[config.mk]
export PLATFORM = ihp-sg13g2
export DESIGN_NAME = score_accumulator
export DESIGN_NICKNAME = d
export VERILOG_FILES = /design/src/rtl/score_pkg.sv /design/src/rtl/bcd_digit_add.sv /design/src/rtl/score_accumulator.sv
export SDC_FILE = /design/constraint.sdc
export NUM_CORES = 1
export LEC_CHECK = 0
export BUFFER_PORTS_ARGS = -buffer_cell sg13g2_buf_2
export CAP_MARGIN = 20
export CORE_UTILIZATION = 56
export DETAILED_ROUTE_END_ITERATION = 10
export GPL_TIMING_DRIVEN = 0
export PLACE_DENSITY = 0.79
export SLEW_MARGIN = 40
export SYNTH_ARGS = -nofsm -noshare
export SYNTH_HDL_FRONTEND = slang
export SYNTH_HIERARCHICAL = 1
export SYNTH_SLANG_ARGS = --single-unit
export TNS_END_PERCENT = 20
[constraint.sdc]
create_clock -name C -period 3.1 [get_ports C]
set_input_delay 0.31 -clock C [delete_from_list [all_inputs] [get_ports C]]
set_output_delay 0.31 -clock C [all_outputs]
set_load 0.005 [all_outputs]
[src/rtl/score_pkg.sv]
// rtl/score_pkg.sv - shared FSM encoding and BCD constants for the score accumulator
package score_pkg;

  typedef enum logic [1:0] {
    IDLE   = 2'd0,
    ADD    = 2'd1,
    UPDATE = 2'd2
  } state_t;

  localparam int BCD_W = 4;
  localparam logic [BCD_W-1:0] BCD_NINE = 4'h9;

endpackage

[src/rtl/bcd_digit_add.sv]
// rtl/bcd_digit_add.sv - single-digit BCD adder with carry in/out
module bcd_digit_add
  import score_pkg::*;
(
  input  logic [BCD_W-1:0] a,
  input  logic [BCD_W-1:0] b,
  input  logic             ci,
  output logic [BCD_W-1:0] s,
  output logic             co
);

  logic [BCD_W:0] raw;
  logic [BCD_W:0] adj;

  // Binary sum above 9 is corrected by +6 to wrap into the next decade.
  always_comb begin
    raw = {1'b0, a} + {1'b0, b} + {{BCD_W{1'b0}}, ci};
    co  = (raw > 5'd9);
    adj = co ? (raw + 5'd6) : raw;
    s   = adj[BCD_W-1:0];
  end

endmodule

[src/rtl/score_accumulator.sv]
// rtl/score_accumulator.sv - BCD score accumulator with combo multiplier and high score
module score_accumulator
  import score_pkg::*;
#(
  parameter int DIGITS     = 4,
  parameter int COMBO_W    = 4,
  parameter int COMBO_STEP = 4,
  parameter int MAX_MULT   = 4
) (
  input  logic                    C,
  input  logic                    INIT_N,
  input  logic                    CLR,
  input  logic                    HIT,
  input  logic                    MISS,
  input  logic [3:0]              PTS,
  output logic [BCD_W*DIGITS-1:0] SCORE,
  output logic [BCD_W*DIGITS-1:0] HIGH,
  output logic [COMBO_W-1:0]      COMBO,
  output logic [2:0]              MULT,
  output logic                    BUSY,
  output logic                    DROP,
  output logic                    OVF
);

  localparam int SW = BCD_W * DIGITS;

  state_t            state, state_nxt;
  logic [BCD_W-1:0]  pts_q;
  logic [2:0]        rpt_q;
  logic [SW-1:0]     sum;
  logic [DIGITS:0]   carry;
  logic [31:0]       mult_raw;
  logic              accept;

  assign mult_raw = 32'(COMBO) / 32'(COMBO_STEP) + 32'd1;
  assign MULT     = (mult_raw >= 32'(MAX_MULT)) ? 3'(MAX_MULT) : mult_raw[2:0];
  assign BUSY     = (state != IDLE);
  assign accept   = HIT && !MISS && !CLR && (state == IDLE);

  // Points enter at the least significant digit; upper digits only ripple carries.
  assign carry[0] = 1'b0;
  for (genvar i = 0; i < DIGITS; i++) begin : g_digit
    bcd_digit_add u_digit (
      .a  (SCORE[i*BCD_W +: BCD_W]),
      .b  ((i == 0) ? pts_q : {BCD_W{1'b0}}),
      .ci (carry[i]),
      .s  (sum[i*BCD_W +: BCD_W]),
      .co (carry[i+1])
    );
  end

  always_ff @(posedge C or negedge INIT_N) begin
    if (!INIT_N) state <= IDLE;
    else         state <= state_nxt;
  end

  always_comb begin
    state_nxt = state;
    case (state)
      IDLE:    if (accept) state_nxt = ADD;
      ADD:     if (rpt_q <= 3'd1) state_nxt = UPDATE;
      UPDATE:  state_nxt = IDLE;
      default: state_nxt = IDLE;
    endcase
    if (CLR) state_nxt = IDLE;
  end

  always_ff @(posedge C or negedge INIT_N) begin
    if (!INIT_N) begin
      SCORE <= '0;
      HIGH  <= '0;
      COMBO <= '0;
      OVF   <= 1'b0;
      DROP  <= 1'b0;
      pts_q <= '0;
      rpt_q <= '0;
    end else if (CLR) begin
      SCORE <= '0;
      COMBO <= '0;
      OVF   <= 1'b0;
      DROP  <= 1'b0;
    end else begin
      DROP <= HIT && BUSY;
      if (MISS)                        COMBO <= '0;
      else if (accept && COMBO != '1)  COMBO <= COMBO + COMBO_W'(1);
      if (accept) begin
        pts_q <= (PTS > 4'd9) ? BCD_NINE : PTS;
        rpt_q <= MULT;
      end
      if (state == ADD) begin
        rpt_q <= rpt_q - 3'd1;
        // Saturation is sticky: an all-9s score plus any nonzero points carries out again.
        if (carry[DIGITS]) begin
          SCORE <= {DIGITS{BCD_NINE}};
          OVF   <= 1'b1;
        end else begin
          SCORE <= sum;
        end
      end
      if (state == UPDATE && SCORE > HIGH) HIGH <= SCORE;
    end
  end

endmodule

==> results.rst, run 1 <==
.. list-table::
   :header-rows: 1

   * - Metric
     - Value
   * - Top-Level Pins
     - 51
   * - Via-per-instance ratio
     - roughly 6.6
   * - Fmax achieved
     - approximately 0.33 GHz
   * - Most numerous cell types in the synthesized netlist
     - 66 x sg13g2_a21oi_1, 51 x sg13g2_o21ai_1, 47 x sg13g2_dfrbpq_1
   * - Number of cells in the finished layout apart from fillers
     - around 800
   * - Static Leak
     - 356 nW
   * - Kind of start point of the critical path
     - register
   * - Pre-CTS setup slack
     - -1.19 ns
   * - Horizontal die dimension
     - around 160 um
   * - Buffer type at the clock tree root
     - sg13g2_buf_4
   * - Metal2 usage
     - 28.9%
   * - Crit path kind
     - reg -> reg
   * - Proportion of netlist area held by the largest area contributor
     - a little over a quarter
   * - Count of different cell masters after synthesis
     - 34
   * - Via Count
     - between 5000 and 6000
   * - TritonCTS Sinks
     - 47
   * - RSZ-0062 raised after global routing
     - yes
   * - Yosys warning count
     - 7
   * - Tmin final
     - 3.06 ns
   * - HPWL Detailed
     - around 14 mm
   * - Wire length of the first global-routing pass
     - 30.7 mm
   * - Initial detailed-routing violation count
     - slightly above 500
   * - Most instantiated flip-flop cell in the synthesis netlist
     - sg13g2_dfrbpq_1
   * - Transition time at the pin with the least slew margin
     - between 0.2 and 0.3 ns
   * - Power density cells
     - approximately 180 nW/um2
   * - Number of antenna diodes
     - 0
   * - Area taken by multi-input logic gates
     - ~5100 um2
   * - Total Routed Length
     - 18.9 mm
   * - Sequential share of the synthesized area
     - between 20% and 30%
   * - Metal3 global-route usage
     - 14.1%
   * - First-pass iteration count of the detailed router
     - 5
   * - Headroom to the max-slew limit
     - between 80% and 90%
   * - Per-instance average area after synthesis
     - between 10 and 15 um2
   * - WP buf/inv
     - 6
   * - H-tree level count
     - 3
   * - Critical path's slowest cell
     - sg13g2_dfrbpq_2
   * - Final worst setup slack
     - around 0.04 ns
   * - ANT nets after route
     - 0
   * - Fin Clk Skew
     - around 0.0072 ns
   * - Clock Path Buffers
     - 2
   * - Category of cells accounting for the largest share of critical-path delay
     - compound AO/OA/AOI/OAI gates
   * - Clock latency on the worst-skew pair
     - between 0.2 and 0.25 ns
   * - Net count of the finished layout
     - slightly below 800
   * - Area growth from synthesis to layout
     - 19.2%
   * - Clock slew seen by the registers of the worst setup and hold paths
     - about 0.050 ns
   * - DRC violations left
     - 0
   * - Required time at the worst-slack endpoint
     - 3.20 ns
   * - Number of pins exceeding their max-slew limit in the final report
     - 0
   * - Overall track demand over capacity in global routing
     - roughly a tenth
   * - Starting Density
     - between 50% and 60%
   * - Pin count of the biggest net entering global routing
     - 11
   * - Cells taking the most area after synthesis
     - sg13g2_dfrbpq_1 27%, sg13g2_buf_8 7.8%, sg13g2_a21oi_1 7.1%
   * - Gate count of the mapped netlist
     - between 600 and 700
   * - Run status
     - finished clean
   * - Maximum Capacitance Violations
     - 0
   * - Fill cell total of the finished layout
     - between 700 and 800
   * - Vias in the first global route
     - slightly below 5000
   * - Critical Path AT
     - 3.16 ns
   * - Core ar.
     - roughly 15000 um2
   * - Floorplan die height
     - approximately 160 um
   * - Final-report setup violation count
     - 0
   * - Clock tree from TritonCTS
     - built
   * - Ratio of final minimum period to clock period
     - between 90% and 100%
   * - Placer congestion estimate
     - about 0.47
   * - Number of buffers inserted during clock tree synthesis
     - 9
   * - Final Total Pwr
     - around 0.0018 W
   * - Post-synthesis instance area
     - approximately 8400 um2
   * - Worst-path maximum fanout
     - 8
   * - Post-place instance area
     - 9440 um2
   * - Tapcell Cnt
     - 0
   * - CP Capture Type
     - register
   * - Total gr overflow
     - 0
   * - Peak ir drop on the vdd network
     - 0.00288 V
   * - Most frequently used cell type in the post-synthesis netlist
     - sg13g2_a21oi_1
   * - Number of antenna violations at the first check in global routing
     - 0
   * - Metal4 usage
     - less than 1%
   * - Number of placed cells counting well taps
     - 731
   * - Non-Filler Cell Area, Final
     - 10100 um2
   * - FF+latch area
     - roughly 2300 um2
   * - Fraction of final layout cells sized beyond drive strength 1
     - roughly a fifth
   * - Average wire per standard cell
     - ~24 um
   * - Cell accounting for the most synthesized area
     - sg13g2_dfrbpq_1
   * - Quantity of I/O buffers inserted on ports
     - 49
   * - Busiest metal layer after global routing
     - Metal2
   * - Number of storage elements in the synthesis netlist
     - 47
   * - Class of the tightest hold or removal check
     - in -> reg
   * - Final Hold Vio Count
     - 0
   * - Pins over their fanout limit
     - 0
   * - Die ar.
     - ~25000 um2
   * - Row count
     - 32
   * - Highest cell delay on the worst timing path
     - 0.21 ns
## power breakdown
group | total [W] | internal [W] | switching [W]
combinational | 0.000604 | 0.000298 | 0.000305
sequential | 0.000936 | 0.000894 | 0.0000422
clock | 0.000238 | 0.000108 | 0.000130
total | 0.00178 | 0.00130 | 0.000477
## routing by layer
layer / vias to the layer above / wire [um]
Metal2: 2367 / 10200
Metal1: 2540 / -
Metal4: 8 / 1210
Metal5: - / 27
Metal3: 270 / 7410
## what timing repair did
| item | in CTS | in global routing |
|---|---|---|
| gates resized for setup | 40 | 15 |
| setup endpoints to repair | 17 | 17 |
| pin swaps | 16 | 25 |
| setup buffers | 45 | 10 |
| hold buffers | 0 | 0 |
| cloned | 0 | 0 |
## kinds of logic (layout without fill, tap and decap cells)
kind of cell	count (synthesis)	in the layout	share of synthesized area (%)
AOI/OAI and AO/OA	167	167	19.8
xor gates and xnor gates	24	24	4.13
buffers and inverters	81	228	13.0
DFF	47	47	27.3
other	1	33	0.0861
and+or+nand+nor	252	252	28.4
muxes	33	33	7.23
## layout by cell type, fill, tap and decap left out, types with 8 or more instances in the layout
master           synthesis  routed
sg13g2_buf_1            13      89
sg13g2_a21oi_1          66      60
sg13g2_buf_2             0      53
sg13g2_o21ai_1          51      51
sg13g2_nor3_1           45      43
sg13g2_dfrbpq_1         47      41
sg13g2_tielo             1      33
sg13g2_inv_1            30      31
sg13g2_nand2_1          31      31
sg13g2_buf_8            28      30
sg13g2_nor2_1           28      28
sg13g2_mux2_1           27      27
sg13g2_a22oi_1          26      26
sg13g2_buf_4             9      24
sg13g2_nand4_1          22      22
sg13g2_nand2b_1         17      17
sg13g2_nor2b_1          15      15
sg13g2_and2_1           14      14
sg13g2_nand3_1          14      14
sg13g2_and3_1           13      13
sg13g2_xor2_1           12      12
sg13g2_xnor2_1          12      12
sg13g2_nor4_1           14      12
sg13g2_or2_2            12      12
sg13g2_a21oi_2           5      11
sg13g2_nand3b_1         10      10
sg13g2_a221oi_1          9       9
sg13g2_a21o_1           10       8
## worst register-to-register path, stage delays in order, from the launching register on
cell and delay (ns):
sg13g2_dfrbpq_2 0.21, sg13g2_buf_8 0.08, sg13g2_buf_4 0.09, sg13g2_or2_2 0.15, sg13g2_a221oi_1 0.17, sg13g2_o21ai_1 0.10, sg13g2_or2_2 0.16, sg13g2_a21oi_2 0.09
sg13g2_buf_2 0.10, sg13g2_a21oi_2 0.05, sg13g2_a221oi_1 0.09, sg13g2_o21ai_1 0.10, sg13g2_or2_2 0.16, sg13g2_a21oi_2 0.10, sg13g2_a21oi_2 0.07, sg13g2_a221oi_1 0.12
sg13g2_o21ai_1 0.08, sg13g2_or2_2 0.15, sg13g2_buf_1 0.08, sg13g2_buf_4 0.09, sg13g2_a21o_2 0.16, sg13g2_buf_1 0.09, sg13g2_nand4_1 0.05, sg13g2_o21ai_1 0.07
sg13g2_a22oi_1 0.12, sg13g2_nand3b_1 0.11, sg13g2_a21oi_1 0.09
## sequential cells by signal, summed over array words and instances, names as in the netlist
signal / flops
HIGH: 16
DROP: 1
rpt_q: 3
COMBO: 4
pts_q: 4
state: 2
OVF: 1
SCORE: 16
## layout make-up
| cell class | instances | share of cell area, % |
|---|---|---|
| multi-input combinational | 476 | 50.8 |
| sequential | 47 | 23.0 |
| timing repair buffer | 142 | 12.5 |
| buffer | 46 | 8.36 |
| tie | 33 | 2.38 |
| inverter | 30 | 1.62 |
| clock buffer | 9 | 1.30 |
| clock inverter | 1 | 0.0541 |
## worst paths after layout
kind / slack (ns) / end / from / depth (start not counted)
max: 0.04 / SCORE[13] / SCORE[3] / 26
min in group asynchronous: 0.40 / SCORE[6] / INIT_N / 2
max in group asynchronous: 1.96 / HIGH[14] / INIT_N / 5
max reg2reg: 0.04 / SCORE[13] / SCORE[3] / 26
min: 0.23 / COMBO[1] / MISS / 2
min reg2reg: 0.31 / state[0] / state[1] / 1
## stage by stage
step / hold WS, ns / utilization [%] / setup TNS [ns]
after floorplan: 0.269 / - / -0.157
after global routing: 0.199 / 67.9 / -2.23
final: 0.229 / 67.9 / 0
after CTS: 0.222 / 67.4 / 0
after global placement: 0.291 / 61.6 / -9.67
after detailed placement: 0.294 / 63.8 / -17.46
(Power assumes the default switching activity.)
==> inputs of run 2 (changes only) <==
--- a/config.mk
+++ b/config.mk
@@ -11,6 +11,7 @@
 export DETAILED_ROUTE_END_ITERATION = 10
 export GPL_TIMING_DRIVEN = 0
 export PLACE_DENSITY = 0.79
+export SETUP_SLACK_MARGIN = 0.4
 export SLEW_MARGIN = 40
 export SYNTH_ARGS = -nofsm -noshare
 export SYNTH_HDL_FRONTEND = slang
==> run 2 against run 1 <==
The flow now finishes with violations (negative setup slack). Clock power up 12%. Non-clock buffer count up 37. Combinational power up 12%. Setup slack worse by 0.71 ns. Count of clock-buffer cells in the layout up 6. Fmax down 19%. Largest cell class unchanged. Die area unchanged. Critical path type unchanged. Sequential cell count unchanged.
==> results.rst, run 2 (same netlist as run 1, synthesis figures left out) <==
.. list-table::
   :header-rows: 1

   * - Metric
     - Value
   * - Run status
     - finished with violations (was finished clean)
   * - Violations in the final reports
     - negative setup slack
   * - Pin count of the biggest net entering global routing
     - 11 (unchanged)
   * - WP buf/inv
     - 34 (was 6)
   * - Commonest non-fill, non-tap cells in the layout
     - 123 x sg13g2_buf_1, 64 x sg13g2_a21oi_1, 62 x sg13g2_buf_2, 51 x sg13g2_o21ai_1, 43 x sg13g2_dfrbpq_1 (was 89 x sg13g2_buf_1, 60 x sg13g2_a21oi_1, 53 x sg13g2_buf_2, 51 x sg13g2_o21ai_1, 43 x sg13g2_nor3_1)
   * - Headroom to the max-slew limit
     - 88.3% (was 88.6%)
   * - Clock tree from TritonCTS
     - built (unchanged)
   * - Area growth from synthesis to layout
     - 23.1% (was 19.2%)
   * - Kind of start point of the critical path
     - register (unchanged)
   * - Core ar.
     - 14800 um2 (unchanged)
   * - Number of stages on the worst hold path
     - 2 (unchanged)
   * - HPWL Detailed
     - 14.0 mm (about the same)
   * - Power density cells
     - 181 nW/um2 (was 177 nW/um2)
   * - H-tree level count
     - 3 (unchanged)
   * - Buffer type at the clock tree root
     - sg13g2_buf_4 (unchanged)
   * - Crit path kind
     - reg -> reg (unchanged)
   * - Net count of the finished layout
     - 831 (was 794)
   * - Length of routed Metal4 wiring
     - 2.10 mm (was 1.21 mm)
   * - Top-Level Pins
     - 51 (unchanged)
   * - Critical Path AT
     - 3.87 ns (was 3.16 ns)
   * - Number of buffers inserted during clock tree synthesis
     - 9 (unchanged)
   * - Class of the tightest hold or removal check
     - in -> reg (unchanged)
   * - Final Hold Vio Count
     - 0 (unchanged)
   * - Average wire per standard cell
     - 24.6 um (was 24.1 um)
   * - CP Capture Type
     - register (unchanged)
   * - Vias in the first global route
     - 4860 (was 4862)
   * - Number of pins exceeding their max-slew limit in the final report
     - 0 (unchanged)
   * - Peak ir drop on the vdd network
     - 0.00422 V (was 0.00288 V)
   * - Tmin final
     - 3.77 ns (was 3.06 ns)
   * - Number of antenna diodes
     - 0 (unchanged)
   * - Fin Clk Skew
     - 0.00463 ns (was 0.00718 ns)
   * - Starting Density
     - 57.0% (unchanged)
   * - Critical path's slowest cell
     - sg13g2_nor4_1 (was sg13g2_dfrbpq_2)
   * - Quantity of I/O buffers inserted on ports
     - 49 (unchanged)
   * - Required time at the worst-slack endpoint
     - 3.20 ns (about the same)
   * - Final-report setup violation count
     - 17 (was 0)
   * - Static Leak
     - 347 nW (was 356 nW)
   * - Worst-path maximum fanout
     - 5 (was 8)
   * - Fmax achieved
     - 0.265 GHz (was 0.327 GHz)
   * - DRC violations left
     - 0 (unchanged)
   * - Pins over their fanout limit
     - 0 (unchanged)
   * - Overall track demand over capacity in global routing
     - 10.5% (was 10.4%)
   * - Clock Path Buffers
     - 2 (unchanged)
   * - Launch point of the worst reg-to-reg path
     - pts_q[0] (was SCORE[3])
   * - Total Routed Length
     - 20.4 mm (was 18.9 mm)
   * - RSZ-0062 raised after global routing
     - yes (unchanged)
   * - Initial detailed-routing violation count
     - 531 (was 513)
   * - Wire length of the first global-routing pass
     - 30.9 mm (was 30.7 mm)
   * - Via Count
     - 5503 (was 5185)
   * - Crit-path most repeated cell
     - sg13g2_buf_1
   * - Post-place instance area
     - 9440 um2 (unchanged)
   * - Category of cells accounting for the largest share of critical-path delay
     - buffers and inverters (was compound AO/OA/AOI/OAI gates)
   * - Final worst setup slack
     - -0.670 ns (was 0.0401 ns)
   * - Transition time at the pin with the least slew margin
     - 0.294 ns (was 0.287 ns)
   * - Fill cell total of the finished layout
     - 735 (was 794)
   * - Startpoint of the lowest-slack hold path
     - MISS (unchanged)
   * - Ratio of final minimum period to clock period
     - 122% (was 98.7%)
   * - Hold Path End
     - COMBO[1] (unchanged)
   * - First-pass iteration count of the detailed router
     - 5 (unchanged)
   * - ANT nets after route
     - 0 (unchanged)
   * - Clock slew seen by the registers of the worst setup and hold paths
     - 0.05 ns (about the same)
   * - Clock latency on the worst-skew pair
     - 0.24 ns (was 0.23 ns)
   * - Length of routed wiring on Metal2
     - 10.7 mm (was 10.2 mm)
   * - End of the worst register-to-register path
     - SCORE[2] (was SCORE[13])
   * - Post-route core utilization
     - 70.2% (was 67.9%)
   * - Path depth of the worst reg2reg path
     - 41 (was 26)
   * - Placer congestion estimate
     - 0.472 (was 0.470)
   * - Via-per-instance ratio
     - 6.65 (was 6.61)
   * - Most frequent standard cell in the layout excluding fill and tap cells
     - sg13g2_buf_1 (unchanged)
   * - Maximum Capacitance Violations
     - 0 (unchanged)
   * - Horizontal die dimension
     - 158 um (unchanged)
   * - Floorplan die height
     - 158 um (unchanged)
   * - Number of antenna violations at the first check in global routing
     - 0 (unchanged)
   * - Die ar.
     - 24900 um2 (unchanged)
   * - Largest registers
     - HIGH: 16 flops, SCORE: 16 flops (unchanged)
   * - Worst hold slack across all endpoints
     - 0.223 ns (was 0.229 ns)
   * - Non-Filler Cell Area, Final
     - 10400 um2 (was 10100 um2)
   * - TritonCTS Sinks
     - 47 (unchanged)
   * - Row count
     - 32 (unchanged)
   * - R2R setup slack
     - -0.67 ns (was 0.04 ns)
   * - Highest cell delay on the worst timing path
     - 0.20 ns (was 0.21 ns)
   * - Total gr overflow
     - 0 (unchanged)
   * - Hold Buf Count CTS
     - 0 (unchanged)
   * - Metal3 Routed Length
     - 7.53 mm (was 7.41 mm)
   * - Tapcell Cnt
     - 0 (unchanged)
   * - Fraction of final layout cells sized beyond drive strength 1
     - 18.7% (was 19.8%)
[run 2: cell types whose count changed in the layout (fill, tap and decap cells not counted), moves of 2 or more]
cell	change
sg13g2_buf_1	+34
sg13g2_nor4_1	+2
sg13g2_dfrbpq_2	-2
sg13g2_dfrbpq_1	+2
sg13g2_a21o_2	-2
sg13g2_a21o_1	+2
sg13g2_a21oi_2	-4
sg13g2_buf_2	+9
sg13g2_buf_8	+2
sg13g2_nor4_2	-2
sg13g2_buf_4	-3
sg13g2_a21oi_1	+4
[run 2: where the power goes]
group	internal, W	switching [W]	total (W)
Sequential	0.000893	0.0000423	0.000935
Combinational	0.000340	0.000335	0.000675
Clock	0.000129	0.000137	0.000267
[run 2: metal layers]
metal   vias to the layer above  GRT usage, %  part of all wire (%)
Metal4                        4         0.864                    10
Metal1                     2623             -                     -
Metal5                        -             0                 0.079
Metal2                     2500          29.9                    53
Metal3                      376          13.4                    37
[run 2: timing repair]
action                     4_1_cts  5_1_grt
setup buffers                   46       34
gates cloned                     0        0
resized for setup               25       16
pin swaps                       14        9
setup endpoints to repair       17       17
[run 2: through the flow]
stage	total power (W)	setup slack, ns	instances	TNS [ns]
2_1_floorplan	0.00134	-0.0390	637	-0.157
3_3_place_gp	0.00145	-0.664	686	-9.80
3_5_place_dp	0.00148	-1.13	731	-16.28
4_1_cts	0.00179	-0.277	793	-2.02
5_1_grt	0.00197	-0.935	827	-7.66
6_report	0.00188	-0.670	827	-4.08
[run 2: final cells by class]
type / instances / area, um2 / area share, %
Clock buffer: 15 / 174 / 1.68
Multi-Input combinational cell: 476 / 5060 / 48.8
Sequential cell: 47 / 2310 / 22.2
Clock inverter: 1 / 5.44 / 0.0524
Timing Repair Buffer: 174 / 1490 / 14.3
Buffer: 51 / 942 / 9.07
Inverter: 30 / 163 / 1.57
Tie cell: 33 / 240 / 2.31
[run 2: worst register-to-register path, delay by kind of cell (launching register included)]
family,cells,stage delay [ns]
AO/OA/AOI/OAI,2,0.19
buffers and inverters,34,2.48
flip-flops,1,0.19
multiplexers,1,0.18
AND/OR/NAND/NOR,4,0.62
[run 2: worst max-delay path by stage]
stage                     depth (start not counted)     start  slack [ns]   endpoint
after floorplan                                  27  SCORE[0]       -0.04  SCORE[14]
after global placement                           27  SCORE[0]       -0.66  SCORE[14]
after detailed placement                         29  SCORE[1]       -1.13  SCORE[14]
after CTS                                        42  pts_q[0]       -0.28   SCORE[8]
after global routing                             41  pts_q[0]       -0.93   SCORE[2]
final                                            41  pts_q[0]       -0.67   SCORE[2]
==> inputs of run 3 (changes only) <==
--- a/config.mk
+++ b/config.mk
@@ -7,10 +7,10 @@
 export LEC_CHECK = 0
 export BUFFER_PORTS_ARGS = -buffer_cell sg13g2_buf_2
 export CAP_MARGIN = 20
-export CORE_UTILIZATION = 56
+export CORE_UTILIZATION = 60
 export DETAILED_ROUTE_END_ITERATION = 10
 export GPL_TIMING_DRIVEN = 0
-export PLACE_DENSITY = 0.79
+export PLACE_DENSITY = 0.81
 export SETUP_SLACK_MARGIN = 0.4
 export SLEW_MARGIN = 40
 export SYNTH_ARGS = -nofsm -noshare
==> constraint.sdc (replaced) <==
create_clock -name C -period 4.8 [get_ports C]
set_input_delay 0.48 -clock C [delete_from_list [all_inputs] [get_ports C]]
set_output_delay 0.48 -clock C [all_outputs]
set_load 0.005 [all_outputs]
==> run 3 against run 2 <==
The flow now finishes without violations. Largest cell class unchanged. Utilization is 2.4 points higher. Clock skew hardly changed. Highest routed layer unchanged. Clock power fell by 43%. Sequential power fell by 35%. First-iteration DRC count is 7.3% lower.
==> results.rst, run 3 (same netlist as run 1, synthesis figures left out) <==
.. list-table::
   :header-rows: 1

   * - Metric
     - Value
   * - Combinational group share of total power
     - 32.5% (was 36.0%)
   * - HPWL Detailed
     - 13.9 mm (was 14.0 mm)
   * - Share of total power in sequential cells
     - 53.9% (was 49.8%)
   * - Vias in the first global route
     - 4745 (was 4860)
   * - Starting Density
     - 63.0% (was 57.0%)
   * - Commonest non-fill, non-tap cells in the layout
     - 75 x sg13g2_buf_1, 66 x sg13g2_a21oi_1, 51 x sg13g2_o21ai_1, 50 x sg13g2_buf_2, 46 x sg13g2_dfrbpq_1 (was 123 x sg13g2_buf_1, 64 x sg13g2_a21oi_1, 62 x sg13g2_buf_2, 51 x sg13g2_o21ai_1, 43 x sg13g2_dfrbpq_1)
   * - Path depth of the worst reg2reg path
     - 31 (was 41)
   * - Critical path's slowest cell
     - sg13g2_dfrbpq_1 (was sg13g2_nor4_1)
   * - TritonCTS Sinks
     - 47 (unchanged)
   * - Run status
     - finished clean (was finished with violations)
   * - Fraction of power consumed by the clock network
     - 13.6% (was 14.2%)
   * - Via-per-instance ratio
     - 6.70 (was 6.65)
   * - Number of stages on the worst hold path
     - 2 (unchanged)
   * - Transition time at the pin with the least slew margin
     - 0.261 ns (was 0.294 ns)
   * - Net switching fraction of the power
     - 26.6% (was 27.4%)
   * - Launch point of the worst reg-to-reg path
     - SCORE[0] (was pts_q[0])
   * - Startpoint of the lowest-slack hold path
     - OVF (was MISS)
   * - Hold Path End
     - OVF (was COMBO[1])
   * - Clock slew seen by the registers of the worst setup and hold paths
     - 0.05 ns (about the same)
   * - Maximum Capacitance Violations
     - 0 (unchanged)
   * - Average wire per standard cell
     - 23.8 um (was 24.6 um)
   * - Clock Path Buffers
     - 2 (unchanged)
   * - Fraction of final layout cells sized beyond drive strength 1
     - 16.9% (was 18.7%)
   * - Wire length of the first global-routing pass
     - 29.6 mm (was 30.9 mm)
   * - Headroom to the max-slew limit
     - 89.6% (was 88.3%)
   * - Overall track demand over capacity in global routing
     - 10.4% (was 10.5%)
   * - Required time at the worst-slack endpoint
     - 4.90 ns (was 3.20 ns)
   * - Power density cells
     - 116 nW/um2 (was 181 nW/um2)
   * - Number of buffers inserted during clock tree synthesis
     - 9 (unchanged)
   * - Clock latency on the worst-skew pair
     - 0.23 ns (was 0.24 ns)
   * - Non-Filler Cell Area, Final
     - 9710 um2 (was 10400 um2)
   * - Floorplan die height
     - 154 um (was 158 um)
   * - Area taken by multi-input logic gates
     - 5030 um2 (was 5060 um2)
   * - Worst-path maximum fanout
     - 8 (was 5)
   * - Placer congestion estimate
     - 0.477 (was 0.472)
   * - Area growth from synthesis to layout
     - 15.1% (was 23.1%)
   * - Class of the tightest hold or removal check
     - reg -> reg (was in -> reg)
   * - Cell internal power dissipation
     - 0.000825 W (was 0.00136 W)
   * - Number of pins exceeding their max-slew limit in the final report
     - 0 (unchanged)
   * - Clock tree from TritonCTS
     - built (unchanged)
   * - Ratio of final minimum period to clock period
     - 86.7% (was 122%)
   * - Post-route setup TNS
     - 0 ns (was -4.08 ns)
   * - Total gr overflow
     - 0 (unchanged)
   * - Most frequent standard cell in the layout excluding fill and tap cells
     - sg13g2_buf_1 (unchanged)
   * - Post-place instance area
     - 9430 um2 (was 9440 um2)
   * - Row count
     - 30 (was 32)
   * - RSZ-0062 raised after global routing
     - no (was yes)
   * - Horizontal die dimension
     - 154 um (was 158 um)
   * - Die ar.
     - 23600 um2 (was 24900 um2)
   * - Crit-path most repeated cell
     - sg13g2_buf_1 (unchanged)
   * - Initial detailed-routing violation count
     - 492 (was 531)
   * - FF+latch area
     - 2300 um2 (was 2310 um2)
   * - Tmin final
     - 4.16 ns (was 3.77 ns)
   * - H-tree level count
     - 3 (unchanged)
   * - Crit path kind
     - reg -> reg (unchanged)
   * - Core ar.
     - 13400 um2 (was 14800 um2)
   * - Peak ir drop on the vdd network
     - 0.00341 V (was 0.00422 V)
   * - Pin count of the biggest net entering global routing
     - 11 (unchanged)
   * - Fmax achieved
     - 0.240 GHz (was 0.265 GHz)
   * - DRC violations left
     - 0 (unchanged)
   * - Top-Level Pins
     - 51 (unchanged)
   * - Static Leak
     - 288 nW (was 347 nW)
   * - Tapcell Cnt
     - 0 (unchanged)
   * - First-pass iteration count of the detailed router
     - 5 (unchanged)
   * - Via Count
     - 5087 (was 5503)
   * - ANT nets after route
     - 0 (unchanged)
   * - End of the worst register-to-register path
     - SCORE[14] (was SCORE[2])
   * - Net count of the finished layout
     - 769 (was 831)
   * - Final-report setup violation count
     - 0 (was 17)
   * - CP Capture Type
     - register (unchanged)
   * - Largest registers
     - HIGH: 16 flops, SCORE: 16 flops (unchanged)
   * - Number of antenna violations at the first check in global routing
     - 0 (unchanged)
   * - Final Hold Vio Count
     - 0 (unchanged)
   * - Critical Path AT
     - 4.26 ns (was 3.87 ns)
   * - Total Routed Length
     - 18.1 mm (was 20.4 mm)
   * - Switch Pwr
     - 0.000299 W (was 0.000514 W)
   * - Fill cell total of the finished layout
     - 670 (was 735)
   * - Kind of start point of the critical path
     - register (unchanged)
   * - Highest cell delay on the worst timing path
     - 0.25 ns (was 0.20 ns)
   * - Number of antenna diodes
     - 0 (unchanged)
   * - Pins over their fanout limit
     - 0 (unchanged)
   * - R2R setup slack
     - 0.64 ns (was -0.67 ns)
   * - Fin Clk Skew
     - 0.00509 ns (was 0.00463 ns)
   * - Quantity of I/O buffers inserted on ports
     - 49 (unchanged)
   * - Buffer type at the clock tree root
     - sg13g2_buf_4 (unchanged)
==> run 3: changes by cell type in the layout (fill, tap and decap cells not counted), moves of 3 or more <==
| cell | change |
|---|---|
| sg13g2_nor3_1 | +3 |
| sg13g2_buf_2 | -12 |
| sg13g2_nor3_2 | -3 |
| sg13g2_dfrbpq_1 | +3 |
| sg13g2_buf_8 | -4 |
| sg13g2_buf_1 | -48 |
| sg13g2_buf_4 | -3 |
| sg13g2_dfrbpq_2 | -3 |
==> run 3: power by group through the flow <==
stage,logic [W],clock network [W],registers (W)
2_1_floorplan,0.000258,0,0.000605
3_3_place_gp,0.000322,0,0.000611
3_5_place_dp,0.000344,0,0.000612
4_1_cts,0.000346,0.000156,0.000606
5_1_grt,0.000400,0.000171,0.000609
6_report,0.000365,0.000153,0.000606
==> run 3: worst max path at each step <==
stage              from   endpoint  slack, ns  cells after the start
5_1_grt        SCORE[0]  SCORE[14]       0.37                     32
6_report       SCORE[0]  SCORE[14]       0.64                     31
3_5_place_dp   SCORE[0]  SCORE[14]       0.17                     32
4_1_cts        SCORE[0]  SCORE[14]       0.40                     32
2_1_floorplan  SCORE[0]  SCORE[14]       1.62                     26
3_3_place_gp   SCORE[0]  SCORE[14]       0.95                     27
==> run 3: cell type report <==
| cell class | instances | share of cell area, % |
|---|---|---|
| clock buffers | 9 | 1.35 |
| multi-input cells | 476 | 51.8 |
| clock inverters | 1 | 0.0561 |
| inverters | 30 | 1.68 |
| repair buffers | 112 | 9.30 |
| flip-flops and latches | 47 | 23.7 |
| plain buffers | 51 | 9.59 |
| tie cells | 33 | 2.47 |
==> run 3: through the flow <==
step	util (%)	hold WS (ns)	std cells	setup slack [ns]	power (W)
finish	72.5	0.294	759	0.638	0.00112
global route	72.5	0.310	759	0.371	0.00118
CTS	71.6	0.293	742	0.404	0.00111
detailed placement	70.4	0.281	730	0.173	0.000957
global placement	68.0	0.273	686	0.952	0.000933
floorplan	-	0.269	637	1.62	0.000863
==> run 3: worst max-delay path, delay by kind of cell, from the launching register on <==
kind,cells,cell delay (ns)
AOI/OAI and AO/OA,17,2.06
buffers and inverters,10,1.10
DFF,1,0.25
and+or+nand+nor,4,0.63
==> run 3: what timing repair did <==
| item | 4_1_cts | 5_1_grt |
|---|---|---|
| setup buffers | 2 | 17 |
| pin swaps | 0 | 4 |
| hold buffers | 0 | 0 |
| setup endpoints to repair | 8 | 17 |
| gates resized for setup | 0 | 3 |
==> run 3: per-layer routing <==
| metal | global-route usage [%] | wire, um |
|---|---|---|
| Metal3 | 14.2 | 7330 |
| Metal5 | 0 | 9 |
| Metal4 | 0.407 | 1290 |
| Metal2 | 28.7 | 9470 |
